**src/rtl/mb_pkg.sv**
```systemverilog
// mb_pkg: shared types, drain states and the odd-parity helper for the MB word buffer.
package mb_pkg;
   typedef logic [35:0] mb_word_t;
   typedef logic [1:0] mb_idx_t;
   typedef enum logic [1:0] {MB_IDLE, MB_SEND, MB_DONE} mb_state_t;
   function automatic logic mb_odd_par(input mb_word_t word, input logic par);
      return ^{word, par};
   endfunction
endpackage

```
**src/rtl/mb_next_word.sv**
```systemverilog
// mb_next_word: rotating-priority search for the first set valid bit at or after start.
module mb_next_word
   import mb_pkg::*;
(
   input  logic [3:0] valid,
   input  mb_idx_t    start,
   output logic       found,
   output mb_idx_t    idx
);
   always_comb begin
      found = 1'b0;
      idx = start;
      for (int i = 3; i >= 0; i--) begin
         if (valid[start + mb_idx_t'(i)]) begin
            found = 1'b1;
            idx = start + mb_idx_t'(i);
         end
      end
   end
endmodule

```
**src/rtl/mb_word_buffer.sv**
```systemverilog
// mb_word_buffer: four-word MB buffer that drains valid words to SBUS memory in quadword wrap order.
module mb_word_buffer
   import mb_pkg::*;
#(
   parameter int WIDTH = 36
) (
   input  logic             clk1_mb_h,
   input  logic             mr_reset_h,
   input  logic [WIDTH-1:0] mb_in_h,
   input  logic             mb_par_bit_in_h,
   input  logic [3:0]       mb_hold_in_h,
   input  logic             mb_drain_start_h,
   input  logic [1:0]       drain_adr_h,
   input  logic             ackn_pulse_h,
   output logic [WIDTH-1:0] mem_data_h,
   output logic             mem_par_h,
   output logic [1:0]       mb_sel_h,
   output logic             mem_wr_rq_h,
   output logic [3:0]       mb_valid_h,
   output logic             mb_busy_h,
   output logic             mb_done_h,
   output logic             mb_par_err_h,
   input  logic             mb_par_err_clr_h
);
   logic [WIDTH-1:0] data_q [4];
   logic [3:0]       par_q;
   mb_state_t        state;
   mb_idx_t          sel, nxt;
   logic [3:0]       valid, valid_n, load, ack_clr;
   logic             sending, ack, bad, found, par_err;
   assign sending = state == MB_SEND;
   assign ack     = sending && ackn_pulse_h;
   // The word under the memory is frozen while it is being presented.
   assign load    = mb_hold_in_h & ~(sending ? 4'b0001 << sel : 4'b0000);
   assign ack_clr = ack ? 4'b0001 << sel : 4'b0000;
   assign valid_n = (valid & ~ack_clr) | load;
   assign bad     = ack && !mb_odd_par(data_q[sel], par_q[sel]);
   mb_next_word u_next (
      .valid(state == MB_IDLE ? valid : valid_n),
      .start(state == MB_IDLE ? drain_adr_h : sel + 2'd1),
      .found(found),
      .idx  (nxt)
   );
   always_ff @(posedge clk1_mb_h) begin
      if (mr_reset_h) begin
         state   <= MB_IDLE;
         sel     <= '0;
         valid   <= '0;
         par_err <= 1'b0;
      end else begin
         valid   <= valid_n;
         par_err <= bad | (par_err & ~mb_par_err_clr_h);
         if ((state == MB_IDLE && mb_drain_start_h) || ack) begin
            state <= found ? MB_SEND : MB_DONE;
            sel   <= found ? nxt : sel;
         end else if (state == MB_DONE) begin
            state <= MB_IDLE;
         end
      end
   end
   always_ff @(posedge clk1_mb_h) begin
      for (int n = 0; n < 4; n++) begin
         if (load[n]) begin
            data_q[n] <= mb_in_h;
            par_q[n]  <= mb_par_bit_in_h;
         end
      end
   end
   assign mem_data_h   = data_q[sel];
   assign mem_par_h    = par_q[sel];
   assign mb_sel_h     = sel;
   assign mem_wr_rq_h  = sending;
   assign mb_valid_h   = valid;
   assign mb_busy_h    = state != MB_IDLE;
   assign mb_done_h    = state == MB_DONE;
   assign mb_par_err_h = par_err;
endmodule

```
**config.mk**
```make
export PLATFORM = asap7
export DESIGN_NAME = mb_word_buffer
export DESIGN_NICKNAME = d
export VERILOG_FILES = /design/src/rtl/mb_pkg.sv /design/src/rtl/mb_next_word.sv /design/src/rtl/mb_word_buffer.sv
export SDC_FILE = /design/constraint.sdc
export NUM_CORES = 1
export LEC_CHECK = 0
export CORE_UTILIZATION = 55
export CORNER = TC
export CTS_CLUSTER_DIAMETER = 20
export CTS_CLUSTER_SIZE = 40
export DETAILED_ROUTE_END_ITERATION = 10
export DONT_BUFFER_PORTS = 1
export HOLD_SLACK_MARGIN = 12.0
export PLACE_DENSITY = 0.79
export SETUP_SLACK_MARGIN = 30.0
export SLEW_MARGIN = 5
export SYNTH_ARGS = -nofsm -noshare
export SYNTH_HDL_FRONTEND = slang
export SYNTH_SLANG_ARGS = --single-unit
```
**constraint.sdc**
```tcl
# times in ps, capacitances in fF
create_clock -name clk1_mb_h -period 490 [get_ports clk1_mb_h]
set_input_delay 98 -clock clk1_mb_h [delete_from_list [all_inputs] [get_ports clk1_mb_h]]
set_output_delay 98 -clock clk1_mb_h [all_outputs]
set_load 5 [all_outputs]
```
### Word level (Yosys, flattened, before mapping)

Memories as Yosys holds them, arrays and structs flattened. A register that Yosys moved wholly into a read port is not among the register bits.
Cells that the tools add are included.

* add/subtract/negate cells: 4
* $lt $le $gt $ge: 5
* equality and inequality tests: 2
* shifts and indexed selects: 1
* multiplexer cells: 35
* bitwise logic cells: 8
* reductions and logical operators: 10

Operators with widths (count)
* XOR reduction 37 bit: 1
* 2-to-1 mux 2 bit: 10
* 2-to-1 mux 1 bit: 17
* < comparator 2 x 3 -> 1 bit, second input constant: 5
* 2-to-1 mux 4 bit: 3
* binary-select mux 1 bit (select 2 bit): 5
* bitwise AND 4 bit: 2
* NOT 4 bit: 2
* adder 2 x 1 -> 2 bit, second input constant: 2
* adder 2 bit, second input constant: 2
* OR 4 bit: 1
* nonzero test 2 bit: 2
* << shifter 1 x 2 -> 4 bit, first input constant: 1
* logical AND 1 bit: 3
* == test 2 x 1 -> 1 bit, second input constant: 1
* == test 2 bit, second input constant: 1
* logical NOT 2 bit: 1
* AND reduction 2 bit: 1
* bitwise AND 1 bit: 1
* logical NOT 1 bit: 1
* logical OR 1 bit: 1
* NOT 1 bit: 1
* OR 1 bit: 1

* register bits after elaboration: 13
* bits in writable memories: 144
* output and inout port bits: 47
* logic and storage cells: 74
* memories: 1

Memory list
* data_q: depth 4, bits a word 36, read ports 1, clocked after Yosys merged registers in 1, wr ports 4, RTL line mb_word_buffer.sv:25 `logic [WIDTH-1:0] data_q [4];`

### Depth between registers and ports, before layout

Gate-level depths: netlist of run 1.

* depth in word-level cells: 16
* depth in mapped cells: 12
* gate-level depth less buffers: 9

### Modules after synthesis

From an unflattened synthesis of run 1, not the netlist that was laid out.

* cell total of the unflattened synthesis: 902
* area, all modules: 123.901 sq um

Modules (own cells, without submodules)
* mb_word_buffer: instances 1, cells an instance 884, area each 122.078 sq um, seq. area each 46.364 sq um
* mb_next_word: instances 1, cells an instance 18, area each 1.822 sq um, seq. area each 0.000 sq um

### Least setup slack after synthesis of run 1

OpenSTA, ideal clock, no wires.

* path kind: register to register
* start point: register (tool-made name)
* end point: register par_err (netlist: mb_par_err_h)
* library setup time: 20.3 ps
* arrival time: 397.9 ps
* path slack: 71.8 ps
* stages on the path, launching flop included: 11
* path buffers: 3
* path through: DFFHQNx1 > BUFx6f > BUFx4f > BUFx2 > OA211x2 > AO21x1 > XOR2x2 > XNOR2x2 > XOR2x2 > AND5x1 > AO221x2

RTL lines
* end signal, assigned: RTL line mb_word_buffer.sv:52 `par_err <= bad | (par_err & ~mb_par_err_clr_h);`
* end, declared: RTL line mb_word_buffer.sv:30 `logic sending, ack, bad, found, par_err;`

==> results of run 1 <==
[stage by stage]
| step | std cells | utilization (%) | setup slack, ps | area [sq um] |
|---|---|---|---|---|
| 2_1_floorplan | 909 | - | 71.78 | 123.7 |
| 3_3_place_gp | 988 | 56.31 | 52.36 | 125.1 |
| 3_5_place_dp | 988 | 56.31 | 49.66 | 125.1 |
| 4_1_cts | 1022 | 59.38 | 49.21 | 131.9 |
| 5_1_grt | 1051 | 60.33 | 30.99 | 134.0 |
| 6_report | 1051 | 60.33 | 40.85 | 134.0 |
[layout by cell type (no fill, tap or decap), types with 4 or more instances in the layout]
master	instances
OA211x2	41
XOR2x2	9
AND3x1	4
AOI21x1	8
OR2x2	15
BUFx6f	8
BUFx3	26
AO21x1	151
DFFHQNx1	157
BUFx2	31
OA21x2	43
NOR2x1	117
AO211x2	48
OAI21x1	17
INVx1	48
XNOR2x2	10
AOI211x1	29
NAND2x1	84
AND2x2	41
BUFx10	19
INVx3	4
[report_power, final]
group	internal, mW	switching (mW)	total (mW)
combinational	0.357	0.390	0.747
sequential	0.466	0.0481	0.514
clock	0.200	0.171	0.371
total	1.02	0.609	1.63
[metal layers]
| metal | wire length (um) | up-vias | global-route usage (%) |
|---|---|---|---|
| M1 | - | 3152 | - |
| M2 | 861 | 4216 | 20.32 |
| M3 | 1066 | 347 | 18.62 |
| M4 | 182 | 79 | 3.506 |
| M5 | 93 | 0 | 2.764 |
| M6 | 0 | 0 | 0 |
| M7 | 0 | - | 0 |
[critical path: stages (launching register included)]
cell,delay (ps)
DFFHQNx3,78
BUFx10,39
OA211x2,57
AO21x1,28
XOR2x2,29
XOR2x2,33
XNOR2x2,36
XOR2x2,37
AND5x1,41
AO221x2,23
[cells by family after synthesis]
logic type,after synthesis,share of synthesized area [%]
xor+xnor,19,2.464
buf+inv,116,6.249
simple gates,269,19.15
compound gates,346,34.64
flops,159,37.50
[cells in the mapped netlist (2+ instances only)]
cell type	n	area (sq um)
OR2x2	15	1.312
BUFx3	5	0.4374
AO21x1	152	13.30
INVx1	48	2.100
AND2x2	41	3.587
BUFx4f	3	0.3499
OA211x2	41	4.782
NOR2x1	117	10.24
OA22x2	2	0.2916
AOI21x1	8	0.9331
NAND2x1	84	7.348
XOR2x2	9	1.443
OR3x1	3	0.2624
AO211x2	48	11.20
OR4x1	2	0.2041
OAI21x1	17	1.983
AO221x1	2	0.2916
XNOR2x2	10	1.604
AND3x1	4	0.3499
OA21x2	43	4.389
DFFHQNx1	159	46.36
BUFx2	53	3.864
AOI211x1	29	5.074
OAI22x1	2	0.2916
BUFx6f	4	0.5832
[area by class of cell]
type,instances,area (sq um)
fillers,1117,88.11
multi-input cells,634,69.58
clock inverters,11,2.347
flip-flops and latches,159,46.41
inverters,50,2.245
clock buffers,21,4.330
repair buffers,66,5.905
well taps,110,3.208
[path summary, 6_finish.rpt]
check / slack (ps) / to / cells past startpoint
max: 41 / mb_par_err_h / 9
min: 15 / data_q[2][20] / 1
max reg2reg: 41 / mb_par_err_h / 9
min reg2reg: 65 / data_q[0][4] / 2
[sequential cells by signal, indices dropped and copies added (netlist names), named ones only]
register	flops
mb_valid_h	4
data_q	144
mb_sel_h	2
par_q	4
state	2
mb_par_err_h	1
==> results.tsv, run 1 <==
stage	metric	value	unit
synth	synth_area	123.7	sq um
synth	syn_inst	909	
synth	synth-seq-cells	159	
timing	worst_hold_slack	14.96	ps
clocking	cts_tree	done	
timing	slew_headroom	53.70	%
synth	ys_seq_area_share	37.50	%
floorplanning	ios	95	
final_layout	final_nets	976	
synth	yosys_warnings	1	
final_layout	drive_above_1_share	33.26	%
floorplanning	die_area	288.8	sq um
drt	drc	0	
floorplanning	rows	55	
critical_path	crit_required	560	ps
critical_path	end_kind	flop	
grt	grt_pass1_wl	3.445	mm
floorplanning	die_y	16.99	um
power	totalPowerFinal	1.632	mW
grt	grt_max_degree	76	
power	power_density	12180	nW/um^2
clocking	cts_made_buffers	17	
timing	fmax	2226	MHz
drt	routed_wl	2.203	mm
timing	finalSetupTns	0	ps
drt	drtAntennaViolNets	0	
status	status	finished, final reports clean	
final_layout	antennaDiodeCount	0	
synth	dominantRegCellSynth	DFFHQNx1	
floorplanning	core_area	222.1	sq um
clocking	cts-resized-gates	0	
synth	avgSynthCellArea	0.1360	sq um
synth	ys_types	33	
clocking	postCtsSetupBuffers	0	
drt	firstDrtPassIters	4	
min_path	hold_class	in -> reg	
placed_design	place_congestion	0.5623	
grt	grt_util_all_layers	9.249	%
placed_design	post-dp-hpwl	1.465	mm
critical_path	critical_path_arrival	519	ps
clocking	clock_sinks	159	
min_path	hp-start	mb_in_h[20]	
drt	vias	7794	
clocking	clockRootBuffer	BUFx4	
drt	dr.first_iter.drc_count	155	
power	leakage	103.2	nW
critical_path	critPathMaxFanout	70	
timing	timing.final.crit_period	449.2	ps
timing	rsz0062_at_grt	false	
timing	worst-slew-pin-transition	148.2	ps
floorplanning	die_w	16.99	um
timing	final_hold_viol_count	0	
drt	via_per_inst	7.416	
clocking	clk_pin_slew	21	ps
timing	fin_crit_sh	91.66	%
clocking	ctsHoldBuffers	2	
critical_path	criticalPathCategory	reg -> reg	
clocking	clk_path_buf_depth	2	
synth	syn_nets	957	
timing	maxSlewViolCount	0	
clocking	htreeDepth	4	
final_layout	area_delta_synth_final	8.383	%
run	max_cap_viol_count	0	
grt	grt-ovfl-total	0	
power	ir_worst_vdd	0.003794	V
drt	wl_per_cell	2.096	um
timing	skew	6.334	ps
critical_path	startpoint_type	flop	
synth	ys_async_sr_fraction	0	%
timing	setup_violations	0	
grt	first_global_vias	7128	
placed_design	io_buffer_count	0	
clocking	clk_latency	86	ps
floorplanning	start_util	55.67	%
No activity file was read; power rests on OpenSTA's default activity.
==> run 2, diff against run 1 <==
MAX_ROUTING_LAYER = M5   (was default)
==> results.tsv, run 2 (synthesis gave the netlist of run 1 again) <==
stage	metric	value	unit	change
grt	grt-ovfl-total	0		unchanged
power	leakage	104.0	nW	+0.74%
drt	via_per_inst	7.340		-1.0%
final_layout	design_area	132.8	sq um	-0.94%
timing	skew	5.850	ps	-0.4841 ps
drt	drc	0		unchanged
final_layout	final_common_cell	DFFHQNx1		
placed_design	place_area	124.9	sq um	-0.14%
floorplanning	die_w	16.99	um	unchanged
timing	fmax	2220	MHz	-0.28%
placed_design	post-dp-hpwl	1.420	mm	-3.1%
placed_design	dp.cells	988		unchanged
floorplanning	die_y	16.99	um	unchanged
run	max_cap_viol_count	0		unchanged
final_layout	top_register	data_q		
grt	grt_max_degree	76		unchanged
final_layout	drive_above_1_share	31.44	%	-1.8 points
min_path	hp-start	mb_in_h[31]		
critical_path	reg2reg_slack	40	ps	about the same
clocking	clock_sinks	159		unchanged
final_layout	instances_no_fill	1026		-2.4%
drt	firstDrtPassIters	4		unchanged
critical_path	end_kind	flop		
floorplanning	rows	55		unchanged
min_path	whs_path_depth	1		unchanged
final_layout	largest_reg_flops	144		unchanged
power	totalPowerFinal	1.713	mW	+4.9%
timing	fin_crit_sh	91.92	%	+0.26 points
drt	routed_wl	2.152	mm	-2.3%
final_layout	final_core_util	59.77	%	-0.56 points
floorplanning	start_util	55.67	%	unchanged
grt	grt_pass1_wl	3.417	mm	-0.81%
drt	drtAntennaViolNets	0		unchanged
critical_path	critical_path_arrival	521	ps	about the same
grt	first_global_vias	7051		-1.1%
min_path	hold_class	in -> reg		
clocking	clk_path_buf_depth	2		unchanged
placed_design	io_buffer_count	0		unchanged
timing	slew_headroom	40.84	%	-13 points
timing	maxSlewViolCount	0		unchanged
min_path	holdPathEnd	data_q[3][31]		
power	ir_worst_vdd	0.004008	V	+5.6%
clocking	clk_latency	84	ps	-2 ps
clocking	cts_tree	done		
final_layout	area_delta_synth_final	7.369	%	
clocking	clk_pin_slew	16	ps	-5 ps
timing	worst-slew-pin-transition	189.3	ps	+41.17 ps
critical_path	reg2reg_depth	9		unchanged
drt	vias	7531		-3.4%
timing	final_hold_viol_count	0		unchanged
final_layout	antennaDiodeCount	0		unchanged
timing	rsz0062_at_grt	false		
critical_path	crit_required	560	ps	about the same
timing	timing.final.crit_period	450.4	ps	+1.251 ps
floorplanning	ios	95		unchanged
clocking	cts_made_buffers	17		unchanged
placed_design	place_congestion	0.6075		+8.0%
final_layout	final_nets	951		-2.6%
critical_path	startpoint_type	flop		
final_layout	layout_common_cells	157 x DFFHQNx1, 151 x AO21x1, 117 x NOR2x1		
power	power_density	12900	nW/um^2	+5.9%
critical_path	criticalPathCategory	reg -> reg		
floorplanning	core_area	222.1	sq um	unchanged
drt	dr.first_iter.drc_count	129		-17%
critical_path	critPathMaxFanout	51		-27%
timing	finalSetupTns	0	ps	unchanged
drt	wl_per_cell	2.097	um	about the same
grt	grt_util_all_layers	11.97	%	+2.7 points
final_layout	fillerInstances	1106		-0.98%
clocking	clockRootBuffer	BUFx4		
timing	setup_violations	0		unchanged
status	status	finished, final reports clean		
floorplanning	die_area	288.8	sq um	unchanged
critical_path	r2r-end	mb_par_err_h		
clocking	postCtsSetupBuffers	0		unchanged
clocking	htreeDepth	4		unchanged
-- run 2: what timing repair did --
| item | 4_1_cts | 5_1_grt |
|---|---|---|
| resized for setup | 0 | 2 |
| endpoints found under the hold margin | 4 | 6 |
| endpoints found under the setup margin | 0 | 1 |
| hold buffers | 1 | 5 |
-- run 2: worst max-delay path by stage --
stage | start | slack, ps | cells past startpoint | to
2_1_floorplan | flop | 72 | 10 | mb_par_err_h
3_3_place_gp | flop | 42 | 10 | mb_par_err_h
3_5_place_dp | flop | 38 | 10 | mb_par_err_h
4_1_cts | flop | 39 | 10 | mb_par_err_h
5_1_grt | flop | 32 | 10 | mb_par_err_h
6_report | flop | 40 | 9 | mb_par_err_h
-- run 2: critical path: stages (launching register included) --
cell	delay, ps
DFFHQNx2	69
BUFx6f	44
OA211x2	69
OA211x2	37
OA211x2	35
OA211x2	36
OR4x1	46
NAND3x1	20
AND5x1	43
AO221x2	23
-- run 2: cell type report --
type                            count  area (sq um)  area share [%]
Multi-Input combinational cell    634         69.58           52.41
Timing Repair Buffer               41         3.937           2.965
Clock buffer                       28         6.794           5.118
Inverter                           50         2.260           1.702
Clock inverter                      4        0.5832          0.4393
Sequential cell                   159         46.41           34.96
Tap cell                          110         3.208           2.416
-- run 2: routing by layer --
layer	up-vias	track usage [%]	routed length [um]
M1	3102	-	-
M2	4056	21.28	904
M3	287	17.77	1002
M4	86	2.777	144
M5	0	3.219	101
M6	0	-	0
M7	-	-	0
-- run 2: power by group --
group	switching [mW]	total [mW]	internal, mW
sequential	0.0480	0.515	0.467
clock	0.154	0.454	0.300
combinational	0.389	0.744	0.354
total	0.592	1.71	1.12
-- run 2: stage by stage --
stage | setup WS, ps | hold WS, ps
2_1_floorplan | 71.78 | 63.01
3_3_place_gp | 41.75 | 64.69
3_5_place_dp | 37.75 | 64.46
4_1_cts | 38.87 | 12.66
5_1_grt | 31.59 | 12.00
6_report | 39.60 | 17.95
